## src/rtl/vga_sprite_anim_module_if.sv

```systemverilog
// Pixel/ROM bus between the sync generator side and the sprite animator.
// master: sync generator + glyph ROM side; slave: vga_sprite_anim_module.
interface vga_sprite_anim_module_if #(
  parameter int GLYPH_W = 16,
  parameter int ADDR_W  = 7
);
  logic               Ready_Sig;
  logic               Frame_Sig;
  logic [11:0]        Column_Addr_Sig;
  logic [11:0]        Row_Addr_Sig;
  logic [ADDR_W-1:0]  rom_addr;
  logic [GLYPH_W-1:0] rom_data;
  logic [4:0]         Red_Sig;
  logic [5:0]         Green_Sig;
  logic [4:0]         Blue_Sig;

  modport master (
    output Ready_Sig, Frame_Sig, Column_Addr_Sig, Row_Addr_Sig, rom_data,
    input  rom_addr, Red_Sig, Green_Sig, Blue_Sig
  );

  modport slave (
    input  Ready_Sig, Frame_Sig, Column_Addr_Sig, Row_Addr_Sig, rom_data,
    output rom_addr, Red_Sig, Green_Sig, Blue_Sig
  );
endinterface

```

## src/rtl/vga_sprite_anim_module.sv

```systemverilog
// Sprite animator: draws one scaled monochrome glyph from a glyph ROM at a
// frame-latched position and steps through animation frames on frame
// boundaries (loop / ping-pong / one-shot / pause).
// Two-stage pixel pipeline: stage 1 issues rom_addr, stage 2 consumes
// rom_data in the following cycle and registers RGB565.
// Optional build macro SPRITE_MIRROR_EN adds mirror_h (horizontal flip).
//
// state       | meaning
// ------------+-------------------------------------------------------
// ST_IDLE     | after reset, frame 0 shown, waiting for start
// ST_RUN_FWD  | stepping upward through frames
// ST_RUN_BWD  | ping-pong return leg, stepping downward
// ST_DONE     | one-shot finished, last frame held, done = 1
module vga_sprite_anim_module #(
  parameter int GLYPH_W     = 16,
  parameter int GLYPH_H     = 16,
  parameter int NUM_FRAMES  = 6,
  parameter int HOLD_FRAMES = 60,
  parameter int SCALE_LOG2  = 0,
  parameter int ADDR_W      = 7,
  localparam int FRAME_W    = (NUM_FRAMES > 1) ? $clog2(NUM_FRAMES) : 1
) (
  input  logic                    vga_clk,
  input  logic                    rst,
  vga_sprite_anim_module_if.slave vga,
  input  logic [11:0]             pos_x,
  input  logic [11:0]             pos_y,
  input  logic [15:0]             fg_color,
  input  logic [15:0]             bg_color,
  input  logic [1:0]              anim_mode,
  input  logic                    start,
`ifdef SPRITE_MIRROR_EN
  input  logic                    mirror_h,
`endif
  output logic                    done,
  output logic [FRAME_W-1:0]      cur_frame
);

  localparam int HOLD_W = (HOLD_FRAMES > 1) ? $clog2(HOLD_FRAMES) : 1;
  localparam int BIT_W  = (GLYPH_W > 1) ? $clog2(GLYPH_W) : 1;

  localparam logic [12:0]        BOX_W     = 13'(GLYPH_W << SCALE_LOG2);
  localparam logic [12:0]        BOX_H     = 13'(GLYPH_H << SCALE_LOG2);
  localparam logic [FRAME_W-1:0] LAST_IDX  = FRAME_W'(NUM_FRAMES - 1);
  localparam logic [HOLD_W-1:0]  HOLD_LAST = HOLD_W'(HOLD_FRAMES - 1);
  localparam logic [BIT_W-1:0]   BIT_MSB   = BIT_W'(GLYPH_W - 1);

  localparam logic [1:0] ST_IDLE    = 2'd0;
  localparam logic [1:0] ST_RUN_FWD = 2'd1;
  localparam logic [1:0] ST_RUN_BWD = 2'd2;
  localparam logic [1:0] ST_DONE    = 2'd3;

  localparam logic [1:0] MODE_LOOP    = 2'd0;
  localparam logic [1:0] MODE_PING    = 2'd1;
  localparam logic [1:0] MODE_ONESHOT = 2'd2;
  localparam logic [1:0] MODE_PAUSE   = 2'd3;

  logic [1:0]         state;
  logic [FRAME_W-1:0] frame_idx;
  logic [HOLD_W-1:0]  hold_cnt;
  logic [11:0]        lat_x;
  logic [11:0]        lat_y;
  logic               lat_mirror;
  logic               running;

  // position is only taken at frame boundaries so the sprite never tears
  always_ff @(posedge vga_clk or posedge rst) begin
    if (rst) begin
      lat_x <= '0;
      lat_y <= '0;
    end else if (vga.Frame_Sig) begin
      lat_x <= pos_x;
      lat_y <= pos_y;
    end
  end

`ifdef SPRITE_MIRROR_EN
  // mirror flag follows the same frame-boundary latch as the position
  always_ff @(posedge vga_clk or posedge rst) begin
    if (rst)                lat_mirror <= 1'b0;
    else if (vga.Frame_Sig) lat_mirror <= mirror_h;
  end
`else
  assign lat_mirror = 1'b0;
`endif

  assign running   = (state == ST_RUN_FWD) || (state == ST_RUN_BWD);
  assign cur_frame = frame_idx;

  // animation sequencer: start acts immediately, everything else on Frame_Sig
  always_ff @(posedge vga_clk or posedge rst) begin
    if (rst) begin
      state     <= ST_IDLE;
      frame_idx <= '0;
      hold_cnt  <= '0;
      done      <= 1'b0;
    end else if (start) begin
      state     <= ST_RUN_FWD;
      frame_idx <= '0;
      hold_cnt  <= '0;
      done      <= 1'b0;
    end else if (vga.Frame_Sig && running && (anim_mode != MODE_PAUSE)) begin
      if (hold_cnt != HOLD_LAST) begin
        hold_cnt <= hold_cnt + 1'b1;
      end else begin
        hold_cnt <= '0;
        if (state == ST_RUN_FWD) begin
          if (frame_idx != LAST_IDX) begin
            frame_idx <= frame_idx + 1'b1;
          end else begin
            case (anim_mode)
              MODE_PING: begin
                state     <= ST_RUN_BWD;
                frame_idx <= (NUM_FRAMES > 1) ? frame_idx - 1'b1 : '0;
              end
              MODE_ONESHOT: begin
                state <= ST_DONE;
                done  <= 1'b1;
              end
              default: frame_idx <= '0;
            endcase
          end
        end else begin
          // a mode change away from ping-pong resumes forward from here
          if (anim_mode != MODE_PING) begin
            state <= ST_RUN_FWD;
          end else if (frame_idx == '0) begin
            state     <= ST_RUN_FWD;
            frame_idx <= (NUM_FRAMES > 1) ? FRAME_W'(1) : '0;
          end else begin
            frame_idx <= frame_idx - 1'b1;
          end
        end
      end
    end
  end

  logic [12:0]       col_e, row_e, x_lo, y_lo;
  logic [11:0]       dx, dy, gx, gy;
  logic              in_box;
  logic [ADDR_W-1:0] addr_d;
  logic [BIT_W-1:0]  bit_d;

  // stage 1 decode; 13-bit compares let the box run past column/row 4095
  always_comb begin
    col_e  = {1'b0, vga.Column_Addr_Sig};
    row_e  = {1'b0, vga.Row_Addr_Sig};
    x_lo   = {1'b0, lat_x};
    y_lo   = {1'b0, lat_y};
    in_box = vga.Ready_Sig &&
             (col_e >= x_lo) && (col_e < x_lo + BOX_W) &&
             (row_e >= y_lo) && (row_e < y_lo + BOX_H);
    dx     = vga.Column_Addr_Sig - lat_x;
    dy     = vga.Row_Addr_Sig - lat_y;
    gx     = dx >> SCALE_LOG2;
    gy     = dy >> SCALE_LOG2;
    addr_d = ADDR_W'(32'(frame_idx) * GLYPH_H) + ADDR_W'(gy);
    bit_d  = lat_mirror ? BIT_W'(gx) : BIT_MSB - BIT_W'(gx);
  end

  logic [BIT_W-1:0] bit_q;
  logic             in_box_q;
  logic             ready_q;

  // stage 1 registers: ROM address plus the qualifiers that travel with it
  always_ff @(posedge vga_clk or posedge rst) begin
    if (rst) begin
      vga.rom_addr <= '0;
      bit_q        <= '0;
      in_box_q     <= 1'b0;
      ready_q      <= 1'b0;
    end else begin
      vga.rom_addr <= in_box ? addr_d : '0;
      bit_q        <= in_box ? bit_d : '0;
      in_box_q     <= in_box;
      ready_q      <= vga.Ready_Sig;
    end
  end

  logic [15:0] rgb_q;

  // stage 2: colour select from the glyph bit, black outside the sprite box
  always_ff @(posedge vga_clk or posedge rst) begin
    if (rst)            rgb_q <= '0;
    else if (!ready_q)  rgb_q <= '0;
    else if (in_box_q)  rgb_q <= vga.rom_data[bit_q] ? fg_color : bg_color;
    else                rgb_q <= '0;
  end

  assign {vga.Red_Sig, vga.Green_Sig, vga.Blue_Sig} = rgb_q;

endmodule

```

## src/flat_wrapper.sv

```systemverilog
// flat-port wrapper written by rule: the top's interface ports become plain ports
module vga_sprite_anim_module_flat 
#(
  parameter int GLYPH_W     = 16,
  parameter int GLYPH_H     = 16,
  parameter int NUM_FRAMES  = 6,
  parameter int HOLD_FRAMES = 60,
  parameter int SCALE_LOG2  = 0,
  parameter int ADDR_W      = 7,
  localparam int FRAME_W    = (NUM_FRAMES > 1) ? $clog2(NUM_FRAMES) : 1
)
  (vga_clk, rst, pos_x, pos_y, fg_color, bg_color, anim_mode, start, done, cur_frame, vga_Ready_Sig, vga_Frame_Sig, vga_Column_Addr_Sig, vga_Row_Addr_Sig, vga_rom_data, vga_rom_addr, vga_Red_Sig, vga_Green_Sig, vga_Blue_Sig);
  vga_sprite_anim_module_if #(.GLYPH_W(GLYPH_W), .ADDR_W(ADDR_W)) vga_i ();
  input  logic vga_clk;
  input  logic rst;
  input  logic [11:0] pos_x;
  input  logic [11:0] pos_y;
  input  logic [15:0] fg_color;
  input  logic [15:0] bg_color;
  input  logic [1:0] anim_mode;
  input  logic start;
  output logic done;
  output logic [FRAME_W-1:0] cur_frame;
  input wire logic [$bits(vga_i.Ready_Sig)-1:0] vga_Ready_Sig;
  input wire logic [$bits(vga_i.Frame_Sig)-1:0] vga_Frame_Sig;
  input wire logic [$bits(vga_i.Column_Addr_Sig)-1:0] vga_Column_Addr_Sig;
  input wire logic [$bits(vga_i.Row_Addr_Sig)-1:0] vga_Row_Addr_Sig;
  input wire logic [$bits(vga_i.rom_data)-1:0] vga_rom_data;
  output wire logic [$bits(vga_i.rom_addr)-1:0] vga_rom_addr;
  output wire logic [$bits(vga_i.Red_Sig)-1:0] vga_Red_Sig;
  output wire logic [$bits(vga_i.Green_Sig)-1:0] vga_Green_Sig;
  output wire logic [$bits(vga_i.Blue_Sig)-1:0] vga_Blue_Sig;
  assign vga_i.Ready_Sig = vga_Ready_Sig;
  assign vga_i.Frame_Sig = vga_Frame_Sig;
  assign vga_i.Column_Addr_Sig = vga_Column_Addr_Sig;
  assign vga_i.Row_Addr_Sig = vga_Row_Addr_Sig;
  assign vga_i.rom_data = vga_rom_data;
  assign vga_rom_addr = vga_i.rom_addr;
  assign vga_Red_Sig = vga_i.Red_Sig;
  assign vga_Green_Sig = vga_i.Green_Sig;
  assign vga_Blue_Sig = vga_i.Blue_Sig;
  vga_sprite_anim_module #(.GLYPH_W(GLYPH_W), .GLYPH_H(GLYPH_H), .NUM_FRAMES(NUM_FRAMES), .HOLD_FRAMES(HOLD_FRAMES), .SCALE_LOG2(SCALE_LOG2), .ADDR_W(ADDR_W)) u_core (.vga_clk(vga_clk), .rst(rst), .vga(vga_i), .pos_x(pos_x), .pos_y(pos_y), .fg_color(fg_color), .bg_color(bg_color), .anim_mode(anim_mode), .start(start), .done(done), .cur_frame(cur_frame));
endmodule
```

## config.mk

```make
export PLATFORM = ihp-sg13g2
export DESIGN_NAME = vga_sprite_anim_module_flat
export DESIGN_NICKNAME = d
export VERILOG_FILES = /design/src/rtl/vga_sprite_anim_module_if.sv /design/src/rtl/vga_sprite_anim_module.sv /design/src/flat_wrapper.sv
export SDC_FILE = /design/constraint.sdc
export NUM_CORES = 1
export LEC_CHECK = 0
export ABC_AREA = 1
export ABC_CLOCK_PERIOD_IN_PS = 3600
export BUFFER_PORTS_ARGS = -buffer_cell sg13g2_buf_2
export CORE_MARGIN = 35
export CORE_UTILIZATION = 40
export DETAILED_ROUTE_END_ITERATION = 16
export PLACE_DENSITY = 0.72
export SYNTH_ARGS = -nofsm -noshare
export SYNTH_HDL_FRONTEND = slang
export SYNTH_SLANG_ARGS = --single-unit
```

## constraint.sdc

```tcl
create_clock -name vga_clk -period 3.6 [get_ports vga_clk]
set_input_delay 0.54 -clock vga_clk [delete_from_list [all_inputs] [get_ports vga_clk]]
set_output_delay 0.54 -clock vga_clk [all_outputs]
set_load 0.005 [all_outputs]
```

## ihp-sg13g2_excerpts/config.mk

```make
# Some lines of ihp-sg13g2/config.mk
# The design's config.mk overrides what is set with ?=.
export DONT_USE_CELLS += \
sg13g2_lgcp_1 \
sg13g2_sighold \
sg13g2_slgcp_1 \
sg13g2_dfrbp_2
export CORE_MARGIN ?= 17.5
export PLACE_DENSITY ?= 0.65
export MIN_ROUTING_LAYER    ?= Metal2
export MAX_ROUTING_LAYER    ?= Metal5
```

## ihp-sg13g2_excerpts/tech.lef

```lef
# Some lines of ihp-sg13g2/lef/sg13g2_tech.lef
LAYER Metal2
  TYPE ROUTING ;
  DIRECTION VERTICAL ;
  PITCH 0.48 ;
  WIDTH 0.20 ;
END Metal2
LAYER Metal3
  TYPE ROUTING ;
  DIRECTION HORIZONTAL ;
  PITCH 0.42 ;
  WIDTH 0.20 ;
END Metal3
LAYER Metal4
  TYPE ROUTING ;
  DIRECTION VERTICAL ;
  PITCH 0.48 ;
  WIDTH 0.20 ;
END Metal4
LAYER Metal5
  TYPE ROUTING ;
  DIRECTION HORIZONTAL ;
  PITCH 0.42 ;
  WIDTH 0.20 ;
END Metal5
# Some lines of ihp-sg13g2/lef/sg13g2_stdcell.lef
SITE CoreSite
  CLASS CORE ;
  SIZE 0.48 BY 3.78 ;
END CoreSite
```

## ihp-sg13g2_excerpts/setRC.tcl

```tcl
# Some lines of ihp-sg13g2/setRC.tcl
# Resistance in kohm and capacitance in pF, per um of wire. Final timing uses extracted values instead.
set_layer_rc -layer Metal2 -resistance 2.53519E-03 -capacitance 1.69121E-04
set_layer_rc -layer Metal3 -resistance 1.54329E-03 -capacitance 1.82832E-04
set_layer_rc -layer Metal4 -resistance 6.31424E-04 -capacitance 1.66454E-04
set_layer_rc -layer Metal5 -resistance 6.84051E-04 -capacitance 8.57431E-05
set_wire_rc -signal -resistance 2.07259E-03 -capacitance 1.73072E-04
set_wire_rc -clock -resistance 2.48603E-03 -capacitance 1.44812E-04
```

## ihp-sg13g2_excerpts/cells.lib

```liberty
/* An excerpt, not the whole library; the values are those that the flow read. It holds, for a
   selection of cell families, the type with the most instances after synthesis of run 1. Some cells
   of the worst setup path after layout of run 1 are included. Some of that path's arcs have their
   delay table, with only the index points near the path's slews and loads. The other tables are
   samples, cut to their first index points. Other cells, attributes and tables are omitted. */
/* ihp-sg13g2/lib/sg13g2_stdcell_typ_1p20V_25C.lib */
library (sg13g2_stdcell_typ_1p20V_25C) {
  delay_model : table_lookup;
  capacitive_load_unit (1,pf);
  leakage_power_unit : "1pW";
  time_unit : "1ns";
  voltage_unit : "1V";
  nom_temperature : 25;
  nom_voltage : 1.2;
  operating_conditions (sg13g2_stdcell_typ_1p20V_25C) {
    process : 1;
    temperature : 25;
    voltage : 1.2;
  }
  lu_table_template (TIMING_DELAY_7x7ds1) {
    variable_1 : input_net_transition;
    variable_2 : total_output_net_capacitance;
  }
  power_lut_template (passive_POWER_7x1ds1) {
    variable_1 : input_transition_time;
  }
  cell (sg13g2_a21oi_1) {
    area : 9.072;
    cell_leakage_power : 114.477;
    pin (Y) {
      direction : "output";
      function : "!((A1*A2)+B1)";
    }
    pin (A1) {
      direction : "input";
      capacitance : 0.00301392;
      rise_capacitance : 0.00298592;
      fall_capacitance : 0.00304192;
    }
    pin (A2) {
      direction : "input";
      capacitance : 0.00304949;
      rise_capacitance : 0.00309582;
      fall_capacitance : 0.00300316;
    }
    pin (B1) {
      direction : "input";
      capacitance : 0.00287829;
      rise_capacitance : 0.0029488;
      fall_capacitance : 0.00280779;
    }
  }
  cell (sg13g2_buf_1) {
    area : 7.2576;
    pin (X) {
      direction : "output";
      function : "A";
      timing () {
        related_pin : "A";
        timing_sense : positive_unate;
        timing_type : combinational;
        cell_rise (TIMING_DELAY_7x7ds1) {
          index_1 ("0.0966, 0.174, 0.3294");
          index_2 ("0.001, 0.0234, 0.039");
          values ( \
            "0.0829743, 0.149228, 0.192875", \
            "0.103788, 0.170779, 0.214343", \
            "0.132908, 0.202704, 0.246186" \
          );
        }
      }
    }
    pin (A) {
      direction : "input";
      capacitance : 0.00226339;
      rise_capacitance : 0.00229273;
      fall_capacitance : 0.00223405;
    }
  }
  cell (sg13g2_dfrbpq_1) {
    area : 48.9888;
    cell_leakage_power : 510.516;
    pin (Q) {
      direction : "output";
      function : "IQ";
      timing () {
        related_pin : "CLK";
        timing_sense : non_unate;
        timing_type : rising_edge;
        cell_fall (TIMING_DELAY_7x7ds1) {
          index_1 ("0.0186, 0.0966");
          index_2 ("0.001, 0.0234");
          values ( \
            "0.154285, 0.209118", \
            "0.191894, 0.246853" \
          );
        }
      }
    }
    pin (CLK) {
      direction : "input";
      capacitance : 0.00276968;
      rise_capacitance : 0.00296935;
      fall_capacitance : 0.00253673;
      internal_power () {
        rise_power (passive_POWER_7x1ds1) {
          index_1 ("0.0186, 0.0966, 0.174");
          values ( \
            "0.0110468, 0.0106605, 0.0106869" \
          );
        }
      }
    }
    pin (D) {
      direction : "input";
      capacitance : 0.00141962;
      rise_capacitance : 0.00140953;
      fall_capacitance : 0.00142972;
    }
    pin (RESET_B) {
      direction : "input";
      capacitance : 0.00508666;
      rise_capacitance : 0.00509659;
      fall_capacitance : 0.00507838;
    }
    ff (IQ,IQN) {
      clear : "RESET_B'";
      clocked_on : "CLK";
      next_state : "D";
    }
  }
  cell (sg13g2_inv_1) {
    area : 5.4432;
    cell_leakage_power : 63.0032;
    pin (Y) {
      direction : "output";
      function : "!(A)";
    }
    pin (A) {
      direction : "input";
      capacitance : 0.00286745;
      rise_capacitance : 0.0029192;
      fall_capacitance : 0.00281571;
    }
  }
  cell (sg13g2_nand2_1) {
    area : 7.2576;
    cell_leakage_power : 81.2456;
    pin (Y) {
      direction : "output";
      function : "!(A*B)";
      timing () {
        related_pin : "A";
        timing_sense : negative_unate;
        timing_type : combinational;
        cell_rise (TIMING_DELAY_7x7ds1) {
          index_1 ("0.0186, 0.0966");
          index_2 ("0.001, 0.0234");
          values ( \
            "0.022718, 0.0868603", \
            "0.0437056, 0.129513" \
          );
        }
      }
    }
    pin (A) {
      direction : "input";
      capacitance : 0.00288593;
      rise_capacitance : 0.00292764;
      fall_capacitance : 0.00284422;
    }
    pin (B) {
      direction : "input";
      capacitance : 0.00297812;
      rise_capacitance : 0.00309603;
      fall_capacitance : 0.0028602;
    }
  }
  cell (sg13g2_o21ai_1) {
    area : 9.072;
    cell_leakage_power : 126.64;
    pin (Y) {
      direction : "output";
      function : "!((A1+A2)*B1)";
      timing () {
        related_pin : "A2";
        timing_sense : negative_unate;
        timing_type : combinational;
        cell_rise (TIMING_DELAY_7x7ds1) {
          index_1 ("0.0186, 0.0966");
          index_2 ("0.001, 0.0234");
          values ( \
            "0.0584838, 0.216364", \
            "0.0878974, 0.251992" \
          );
        }
      }
    }
    pin (A1) {
      direction : "input";
      capacitance : 0.00337155;
      rise_capacitance : 0.00346418;
      fall_capacitance : 0.00327892;
    }
    pin (A2) {
      direction : "input";
      capacitance : 0.0033406;
      rise_capacitance : 0.00352754;
      fall_capacitance : 0.00315366;
    }
    pin (B1) {
      direction : "input";
      capacitance : 0.00320963;
      rise_capacitance : 0.00329962;
      fall_capacitance : 0.00311964;
    }
  }
}
```

Cells and area after synthesis of run 1, for the excerpt's cell types.
Cells by type: inv_1 (count 98, area 533.4 um2); nand2_1 (count 82, area 595.1 um2); dfrbpq_1 (count 65, area 3184.3 um2); o21ai_1 (count 61, area 553.4 um2); a21oi_1 (count 45, area 408.2 um2); buf_1 (count 6, area 43.5 um2); types not in the excerpt (21) (count 183, area 1973.5 um2); total (count 540, area 7291.5 um2).

Worst setup path after layout of run 1, arc by arc. Extracted parasitics: loads include the wires, and delays are computed at the effective capacitance, not at the whole load.

Path kind: reg2reg. Launch clock arrival: 0.3282 ns.

Arc by arc: dfrbpq_1 (arc CLK to Q, transitions rise to fall, wire delay to the input 0.0000 ns, input slew 0.0308 ns, fanout 5, output load 0.0208 pF, cell delay 0.2085 ns, output arrival 0.5368 ns); buf_1 (arc A to X, transitions fall to fall, wire delay to the input 0.0001 ns, input slew 0.0716 ns, fanout 7, output load 0.0293 pF, cell delay 0.1442 ns, output arrival 0.6810 ns); buf_1 (arc A to X, transitions fall to fall, wire delay to the input 0.0001 ns, input slew 0.0968 ns, fanout 6, output load 0.0236 pF, cell delay 0.1424 ns, output arrival 0.8236 ns); a21oi_1 (arc A2 to Y, transitions fall to rise, wire delay to the input 0.0002 ns, input slew 0.0796 ns, fanout 1, output load 0.0043 pF, cell delay 0.0970 ns, output arrival 0.9208 ns); o21ai_1 (arc B1 to Y, transitions rise to fall, wire delay to the input 0.0000 ns, input slew 0.0704 ns, fanout 1, output load 0.0048 pF, cell delay 0.0623 ns, output arrival 0.9831 ns); nand2_1 (arc A to Y, transitions fall to rise, wire delay to the input 0.0000 ns, input slew 0.0550 ns, fanout 1, output load 0.0052 pF, cell delay 0.0466 ns, output arrival 1.0298 ns); o21ai_1 (arc A2 to Y, transitions rise to fall, wire delay to the input 0.0000 ns, input slew 0.0397 ns, fanout 1, output load 0.0048 pF, cell delay 0.0620 ns, output arrival 1.0918 ns); o21ai_1 (arc A2 to Y, transitions fall to rise, wire delay to the input 0.0000 ns, input slew 0.0512 ns, fanout 5, output load 0.0206 pF, cell delay 0.2113 ns, output arrival 1.3032 ns); buf_1 (arc A to X, transitions rise to rise, wire delay to the input 0.0002 ns, input slew 0.2308 ns, fanout 6, output load 0.0265 pF, cell delay 0.1908 ns, output arrival 1.4941 ns); buf_1 (arc A to X, transitions rise to rise, wire delay to the input 0.0003 ns, input slew 0.1150 ns, fanout 6, output load 0.0233 pF, cell delay 0.1539 ns, output arrival 1.6484 ns); buf_1 (arc A to X, transitions rise to rise, wire delay to the input 0.0003 ns, input slew 0.1017 ns, fanout 8, output load 0.0330 pF, cell delay 0.1774 ns, output arrival 1.8261 ns); o21ai_1 (arc A2 to Y, transitions rise to fall, wire delay to the input 0.0000 ns, input slew 0.1402 ns, fanout 1, output load 0.0030 pF, cell delay 0.0802 ns, output arrival 1.9063 ns); a21oi_1 (arc B1 to Y, transitions fall to rise, wire delay to the input 0.0000 ns, input slew 0.0524 ns, fanout 1, output load 0.0037 pF, cell delay 0.0727 ns, output arrival 1.9789 ns).

Data arrival time: 1.9790 ns. Data required time: 3.8075 ns. Slack: 1.8286 ns.

==> impl_metrics.csv, run 1 <==
group,metric,value,unit
setup_path,cpMaxStageDelayCell,"dfrbpq_1",
setup_path,endpoint_kind,"flip-flop",
finish,layout-drive-gt1-share,0.258,
finish,mostFrequentLayoutCells,"buf_2 (129), inv_1 (113), nand2_1 (82), dfrbpq_1 (65), o21ai_1 (61)",
clock_network,clock_latency,330,ps
placed_design,io_buffers,129,
grt,track_usage,0.0541,
pwr,p_per_area,230,nW/um^2
clock_network,cts_hold_buf,0,
grt,antenna_found_initial,0,
routing,drt-metal2-wl,8320,um
routing,wire_per_inst,24.1,um
finish,layout.nets,803,
setup_path,arrival,1980,ps
min_path,hold_depth,2,
routing,drt_pass1_iterations,4,
setup_path,worstPathCellList,"buf_1 -> buf_1 -> a21oi_1 -> o21ai_1 -> nand2_1 -> o21ai_1 -> o21ai_1 -> buf_1 -> buf_1 -> buf_1 -> o21ai_1 -> a21oi_1",
timing,drv_slew,0,
run_status,outcome,"finished with violations",
synthesis,syn-cell-area,7290,um^2
synthesis,ys_types,27,
clock_network,ctsResizeCount,0,
routing,drt_iter0_markers,149,
clock_network,cts_max_path_buffers,2,
timing,fin_crit,1770,ps
synthesis,synthTopCellsByArea,"dfrbpq_1 (44%), nand2_1 (8.2%), o21ai_1 (7.6%)",
floorplan,initial_core_util,0.421,
finish,area_growth_syn_to_layout,23.1,%
routing,vias,3838,
clock_network,cts_root_buf,"buf_4",
grt,grt_overflow,0,
timing,final.period_utilization,0.492,
setup_path,required,3810,ps
pwr,p_leak,0.569,uW
floorplan,die_x,205,um
setup_path,crit_buf_inv,5,
finish,final_util,0.518,
placed_design,dp_hpwl,14800,um
floorplan,fp-row-count,34,
timing,finalHoldViolCount,0,
setup_path,cp-start-kind,"flip-flop",
setup_path,cp.depth,12,
timing,slew_headroom,0.901,
synthesis,ys_seq_elements,65,
setup_path,cp_slowest_stage_delay,210,ps
routing,drc,0,
synthesis,syn_inst,540,
floorplan,pin_count,130,
floorplan,fp.dieH,205,um
routing,route.metal4.wl,418,um
min_path,hold_class,"flip-flop to flip-flop",
timing,setup_viol,0,
clock_network,cts_setup_buffers,0,
floorplan,core_area,17300,um^2
routing,ant_nets,0,
routing,vias_per_cell,5.38,
floorplan,tapCellCount,0,
routing,metal3_wirelength,8440,um
setup_path,critPathTopFamily,"buffers and inverters",
timing,rsz0062_at_grt,"no",
clock_network,cts_sinks,65,
setup_path,path_max_fanout,8,
placed_design,gp_congestion,0.583,
timing,worstMarginPinSlew,248,ps
setup_path,cpMostUsedCell,"buf_1",
timing,drv_fanout,1,
setup_path,r2r_cells,12,
finish,layout_commonest_cell,"buf_2",
setup_path,critical_path_class,"flip-flop to flip-flop",
pwr,vdd_ir_drop_max,2900,uV
synthesis,synth_top_area_cell,"dfrbpq_1",
clock_network,cts_buffers,17,
timing,finClkSkew,5.79,ps
finish,diodes,0,
grt,grt_pass1_vias,3902,
synthesis,synth_fp_nets,643,
finish,final.fill_count,1031,
grt,grt_pass1_wl,25500,um
grt,grt_max_degree,17,
synthesis,ys_warn_count,1,
clock_network,h-tree-depth,4,
setup_path,rrSetupSlack,1830,ps
run_status,violations,"max-fanout violations",
flow_run,maxCapViolations,0,
timing,fmax,0.565,GHz
timing,tns,0,ps
clock_network,cts_tree,"built",
synthesis,synth.top_cell.area_share,0.437,
floorplan,die_area,42000,um^2
clock_network,clk_pin_slew,30,ps
routing,wirelength,17200,um
synthesis,seq_area_frac_synth,0.437,
synthesis,syn_area_per_cell,13.5,um^2
[area by class of cell]
| type | count | area, um^2 | share of cell area |
|---|---|---|---|
| repair buffers | 155 | 1360 | 0.151 |
| clock inverters | 15 | 81.6 | 0.00910 |
| flip-flops and latches | 65 | 3180 | 0.355 |
| clock buffers | 17 | 392 | 0.0437 |
| multi-input cells | 360 | 3400 | 0.379 |
| inverters | 101 | 555 | 0.0619 |
[cells in the mapped netlist]
cell      count
a221oi_1      2
and2_1        1
buf_2         5
inv_2         3
dfrbpq_1     65
o21ai_1      61
a21oi_1      45
nor3_2        1
a22oi_1      16
nor4_1        3
nand3_1       6
nor2_1       40
inv_1        98
xor2_1       15
nand2b_1     10
nand2_1      82
buf_1         6
a21o_1        2
nor2_2       10
nor2b_1      10
mux2_1        3
nor3_1        9
buf_4         1
buf_8         2
nor2b_2      10
nand2_2      14
xnor2_1      20
[per-layer routing]
| metal | part of all wire | track usage | vias up |
|---|---|---|---|
| Metal1 | - | - | 2092 |
| Metal2 | 0.48 | 0.123 | 1686 |
| Metal3 | 0.49 | 0.0954 | 60 |
| Metal4 | 0.024 | 0.000103 | 0 |
| Metal5 | 0 | 0 | - |
[where the power goes]
| group | switching (uW) | internal (uW) |
|---|---|---|
| sequential | 39.8 | 1050 |
| clock | 218 | 347 |
| combinational | 206 | 199 |
| total | 464 | 1600 |
[worst register-to-register path: stages, from the launching register on]
cell and delay [ps]:
dfrbpq_1 210, buf_1 140, buf_1 140, a21oi_1 100, o21ai_1 60, nand2_1 50
o21ai_1 60, o21ai_1 210, buf_1 190, buf_1 150, buf_1 180, o21ai_1 80
a21oi_1 70
[flip-flops by register name (all words and copies together), names as in the netlist]
register / count
u_core.hold_cnt: 6
u_core.bit_q: 4
u_core.cur_frame: 3
u_core.lat_y: 12
u_core.rgb_q: 16
u_core.lat_x: 12
u_core.state: 2
u_core.done: 1
u_core.vga.rom_addr: 7
u_core.in_box_q: 1
u_core.ready_q: 1
[path summary, 6_finish.rpt]
kind | from | end
setup / recovery | u_core.bit_q[2] | u_core.rgb_q[10]
hold / removal | u_core.hold_cnt[1] | u_core.hold_cnt[1]
setup reg to reg | u_core.bit_q[2] | u_core.rgb_q[10]
hold reg to reg | u_core.hold_cnt[1] | u_core.hold_cnt[1]
max in group asynchronous | rst | u_core.lat_y[7]
min in group asynchronous | rst | u_core.vga.rom_addr[0]
[cells by family (layout without fill, tap and decap cells)]
logic type	Yosys count	in the layout	share of synthesized area
AO/OA/AOI/OAI	126	126	0.163
multiplexers	3	3	0.00747
AND/OR/NAND/NOR	196	196	0.226
flip-flops	65	65	0.437
XOR/XNOR	35	35	0.0697
buffers and inverters	115	288	0.0968
[metrics by stage]
step	std cells	area [um^2]	worst slack [ps]	hold slack [ps]	total power, uW
6_report	713	8970	1830	289	2060
3_5_place_dp	681	8500	1640	275	1510
5_1_grt	713	8970	1640	296	2160
4_1_cts	713	8970	1840	285	2080
2_1_floorplan	540	7290	1710	262	1390
3_3_place_gp	681	8500	1700	272	1500
No activity file was read; power rests on OpenSTA's default activity.
==> inputs of run 2 (changes only) <==
ABC_CLOCK_PERIOD_IN_PS = 1750   (was 3600)
clock period = 1.75 ns   (was 3.6 ns; I/O delays follow)
==> run 2 against run 1 <==
  * Largest power group unchanged
  * The flow still finishes with violations (max-fanout violations)
  * Sequential power is 110% higher
  * Register-to-register slack got worse by 1600 ps
  * Final area is 0.47% higher
  * Maximum frequency is 15% higher
  * Combinational power rose by 110%
==> impl_metrics.csv, run 2 (synthesized netlist as in run 1, its figures left out) <==
group,metric,value,unit
setup_path,arrival,1750,ps
min_path,hold_depth,1,
min_path,hold_class,"input pin to flip-flop",
clock_network,h-tree-depth,4,
clock_network,cts_tree,"built",
routing,vias,3817,
routing,drt_pass1_iterations,4,
timing,drv_fanout,1,
clock_network,clk_pin_slew,30,ps
pwr,vdd_ir_drop_max,8990,uV
setup_path,path_max_fanout,8,
clock_network,cts_sinks,65,
routing,wirelength,17500,um
min_path,min-delay-start,"vga_Ready_Sig",
clock_network,cts_buffers,17,
flow_run,maxCapViolations,0,
floorplan,die_x,205,um
setup_path,r2r_cells,17,
routing,drc,0,
finish,largest_reg_flops,16,
setup_path,required,1960,ps
grt,antenna_found_initial,0,
setup_path,cp-start-kind,"flip-flop",
clock_network,cts_max_path_buffers,2,
routing,metal3_wirelength,8540,um
min_path,holdPathEnd,"u_core.ready_q",
grt,grt_pass1_wl,25400,um
placed_design,gp_congestion,0.592,
timing,rsz0062_at_grt,"no",
finish,top_register,"u_core.rgb_q",
floorplan,pin_count,130,
timing,fin_crit,1550,ps
routing,route.metal4.wl,324,um
placed_design,io_buffers,129,
grt,track_usage,0.0545,
timing,final.period_utilization,0.883,
clock_network,cts_hold_buf,0,
timing,tns,0,ps
routing,wire_per_inst,24.3,um
floorplan,fp.dieH,205,um
finish,diodes,0,
setup_path,reg2reg_to,"u_core.vga.rom_addr[1]",
finish,mostFrequentLayoutCells,"buf_2 (132), inv_1 (113), nand2_1 (82), dfrbpq_1 (65), o21ai_1 (61)",
pwr,p_per_area,472,nW/um^2
routing,vias_per_cell,5.32,
run_status,outcome,"finished with violations",
timing,setup_viol,0,
timing,drv_slew,0,
setup_path,rrSetupSlack,200,ps
setup_path,critical_path_class,"flip-flop to flip-flop",
clock_network,cts_setup_buffers,0,
grt,grt_overflow,0,
pwr,p_leak,0.564,uW
clock_network,ctsResizeCount,0,
finish,layout-drive-gt1-share,0.260,
routing,drt_iter0_markers,206,
clock_network,cts_root_buf,"buf_4",
timing,slew_headroom,0.880,
clock_network,clock_latency,330,ps
finish,final.fill_count,1037,
floorplan,initial_core_util,0.421,
floorplan,tapCellCount,0,
timing,fmax,0.647,GHz
floorplan,fp-row-count,34,
timing,worstMarginPinSlew,301,ps
routing,drt-metal2-wl,8600,um
timing,finalHoldViolCount,0,
placed_design,dp_hpwl,15000,um
setup_path,endpoint_kind,"flip-flop",
routing,ant_nets,0,
grt,grt_pass1_vias,3835,
setup_path,worstReg2RegStart,"u_core.lat_x[4]",
finish,layout.nets,808,
floorplan,core_area,17300,um^2
finish,layout_commonest_cell,"buf_2",
run_status,violations,"max-fanout violations",
floorplan,die_area,42000,um^2
finish,area_growth_syn_to_layout,23.6,%
finish,biggestRegsByFlops,"u_core.rgb_q (16), u_core.lat_x (12), u_core.lat_y (12)",
finish,final_util,0.520,
grt,grt_max_degree,17,
timing,finClkSkew,3.10,ps
run 2: cell count changes in the layout (fill, tap and decap cells not counted):
| cell | before | now |
|---|---|---|
| buf_1 | 26 | 28 |
| buf_2 | 129 | 132 |
run 2: worst max path at each step:
stage                                   start                     end  slack, ps  cells past startpoint
after detailed placement  vga_Row_Addr_Sig[1]  u_core.vga.rom_addr[4]        150                     19
after CTS                     u_core.lat_x[4]  u_core.vga.rom_addr[1]        200                     17
after floorplan                           rst         u_core.bit_q[0]        140                      1
final                         u_core.lat_x[4]  u_core.vga.rom_addr[1]        200                     17
after global placement    vga_Row_Addr_Sig[0]  u_core.vga.rom_addr[2]        180                     18
after global routing          u_core.lat_x[4]  u_core.vga.rom_addr[3]          9                     17
run 2: power breakdown:
group,switching (uW),total (uW),internal (uW)
combinational,423,835,412
sequential,83.0,2250,2170
clock,456,1170,714
run 2: cell type report:
type | count | area [um^2] | area share
Clock buffer | 17 | 392 | 0.0435
Clock inverter | 15 | 81.6 | 0.00906
Inverter | 101 | 555 | 0.0616
Multi-Input combinational cell | 360 | 3400 | 0.377
Sequential cell | 65 | 3180 | 0.353
Timing Repair Buffer | 160 | 1400 | 0.155
run 2: per-stage QoR:
stage	total power (uW)	std cells	instance area [um^2]	hold slack (ps)	setup slack (ps)
after floorplan	2860	540	7290	262	142
after global placement	3090	686	8540	272	183
after detailed placement	3110	686	8540	286	153
after CTS	4290	718	9020	35.7	198
after global routing	4460	718	9020	7.94	8.61
final	4260	718	9020	37.8	205
run 2: per-layer routing:
layer,part of all wire,vias to the layer above,track usage
Metal4,0.019,0,0
Metal5,0,-,0
Metal1,-,2099,-
Metal2,0.49,1667,0.126
Metal3,0.49,51,0.0949
run 2: critical path, cell delays in order, from the launching register on:
cell and delay, ps:
dfrbpq_1 260, nand2_2 100, nor2_2 80, inv_1 50, nor2_2 60, inv_1 50, nor2_2 70, inv_1 60
nor2_1 60, nor2_1 50, nor2_2 60, inv_1 30, a22oi_1 70, nand2_1 70, nand2_1 50, nand2_2 100
buf_2 170, nor2b_2 60
==> inputs of run 3 (changes only) <==
MAX_ROUTING_LAYER = Metal4   (was not set)
==> run 3 against run 2 <==
  * The flow still finishes with violations (max-fanout violations)
  * Final area stayed put
  * Sequential cell count unchanged
  * Non-clock buffer count stayed put
  * Total power about the same
  * Clock skew about the same
  * Utilization stayed put
  * Final cell count unchanged
  * Largest power group unchanged
  * Highest routed layer unchanged
==> impl_metrics.csv, run 3 (synthesized netlist as in run 1, its figures left out) <==
group,metric,value,unit
finish,top_register,"u_core.rgb_q",
run_status,violations,"max-fanout violations",
finish,diodes,0,
finish,final.fill_count,1037,
clock_network,cts_max_path_buffers,2,
routing,route.metal4.wl,382,um
floorplan,die_area,42000,um^2
floorplan,tapCellCount,0,
floorplan,core_area,17300,um^2
timing,drv_fanout,1,
clock_network,cts_sinks,65,
run_status,outcome,"finished with violations",
min_path,hold_class,"input pin to flip-flop",
clock_network,clk_pin_slew,30,ps
setup_path,worstPathCellList,"nand2_2 -> nor2_2 -> inv_1 -> nor2_2 -> inv_1 -> nor2_2 -> inv_1 -> nor2_1 -> nor2_1 -> nor2_2 -> inv_1 -> a22oi_1 -> nand2_1 -> nand2_1 -> nand2_2 -> buf_2 -> nor2b_2",
setup_path,worstReg2RegStart,"u_core.lat_x[4]",
finish,layout-drive-gt1-share,0.260,
clock_network,cts_setup_buffers,0,
finish,area_growth_syn_to_layout,23.6,%
routing,metal3_wirelength,8540,um
placed_design,gp_congestion,0.741,
setup_path,critPathTopFamily,"simple AND/OR/NAND/NOR gates",
setup_path,cpMaxStageDelayCell,"dfrbpq_1",
setup_path,cp-start-kind,"flip-flop",
setup_path,r2r_cells,17,
pwr,p_per_area,472,nW/um^2
setup_path,crit_buf_inv,5,
timing,fmax,0.649,GHz
pwr,p_leak,0.564,uW
clock_network,cts_hold_buf,0,
grt,antenna_found_initial,0,
routing,vias,3846,
setup_path,cp_slowest_stage_delay,250,ps
timing,worstMarginPinSlew,300,ps
timing,slew_headroom,0.880,
timing,rsz0062_at_grt,"no",
timing,fin_crit,1540,ps
flow_run,maxCapViolations,0,
grt,grt_pass1_wl,25500,um
floorplan,die_x,205,um
finish,layout.nets,808,
routing,wire_per_inst,24.3,um
setup_path,reg2reg_to,"u_core.vga.rom_addr[0]",
timing,finClkSkew,3.18,ps
clock_network,h-tree-depth,4,
finish,multiInputGateArea,3400,um^2
setup_path,required,1960,ps
finish,regArea,3180,um^2
grt,grt_overflow,0,
clock_network,cts_root_buf,"buf_4",
finish,largest_reg_flops,16,
min_path,hold_depth,1,
grt,grt_max_degree,17,
routing,wirelength,17400,um
placed_design,io_buffers,129,
timing,drv_slew,0,
clock_network,clock_latency,330,ps
floorplan,initial_core_util,0.421,
grt,grt_pass1_vias,3862,
clock_network,cts_buffers,17,
routing,drc,0,
timing,final.period_utilization,0.880,
min_path,holdPathEnd,"u_core.ready_q",
finish,layout_commonest_cell,"buf_2",
placed_design,dp_hpwl,15000,um
clock_network,ctsResizeCount,0,
clock_network,cts_tree,"built",
timing,tns,0,ps
setup_path,path_max_fanout,8,
setup_path,critical_path_class,"flip-flop to flip-flop",
routing,maxUsedRoutingLayer,"Metal4",
finish,final_util,0.520,
floorplan,fp-row-count,34,
timing,finalHoldViolCount,0,
grt,track_usage,0.0751,
floorplan,pin_count,130,
setup_path,arrival,1750,ps
setup_path,rrSetupSlack,210,ps
floorplan,fp.dieH,205,um
pwr,vdd_ir_drop_max,8980,uV
routing,drt-metal2-wl,8520,um
setup_path,endpoint_kind,"flip-flop",
routing,drt_pass1_iterations,4,
routing,ant_nets,0,
min_path,min-delay-start,"vga_Ready_Sig",
routing,drt_iter0_markers,212,
finish,mostFrequentLayoutCells,"buf_2 (132), inv_1 (113), nand2_1 (82), dfrbpq_1 (65), o21ai_1 (61)",
timing,setup_viol,0,
routing,vias_per_cell,5.36,
finish,biggestRegsByFlops,"u_core.rgb_q (16), u_core.lat_x (12), u_core.lat_y (12)",
## run 3: cell counts in the layout (fill, tap and decap cells not counted)
Identical to the previous run, type by type.
## run 3: power by group
part,switching (uW),internal [uW]
logic,424,412
registers,82.7,2170
clock network,455,714
total,962,3290
## run 3: worst max-delay path by stage
stage / depth (start not counted) / start / slack [ps] / to
4_1_cts: 17 / u_core.lat_x[4] / 200 / u_core.vga.rom_addr[1]
2_1_floorplan: 1 / rst / 140 / u_core.bit_q[0]
5_1_grt: 17 / u_core.lat_x[4] / 9 / u_core.vga.rom_addr[3]
3_5_place_dp: 19 / vga_Row_Addr_Sig[1] / 150 / u_core.vga.rom_addr[4]
6_report: 17 / u_core.lat_x[4] / 210 / u_core.vga.rom_addr[0]
3_3_place_gp: 18 / vga_Row_Addr_Sig[0] / 180 / u_core.vga.rom_addr[2]
## run 3: routing by layer
metal | up-vias | global-route usage
Metal1 | 2095 | -
Metal2 | 1693 | 0.126
Metal5 | - | -
Metal4 | 0 | 0
Metal3 | 58 | 0.0947
## run 3: final cells by class
cell class | instances | area share
multi-input combinational | 360 | 0.377
sequential | 65 | 0.353
timing repair buffer | 160 | 0.155
inverter | 101 | 0.0616
clock buffer | 17 | 0.0435
clock inverter | 15 | 0.00906
## run 3: per-stage QoR
| step | area [um^2] | power (uW) | hold WS [ps] | worst slack [ps] | cells |
|---|---|---|---|---|---|
| after floorplan | 7290 | 2860 | 262 | 142 | 540 |
| after global placement | 8540 | 3090 | 272 | 183 | 686 |
| after detailed placement | 8540 | 3110 | 286 | 153 | 686 |
| after CTS | 9020 | 4290 | 35.7 | 198 | 718 |
| after global routing | 9020 | 4460 | 8.65 | 8.56 | 718 |
| final | 9020 | 4260 | 41.5 | 210 | 718 |
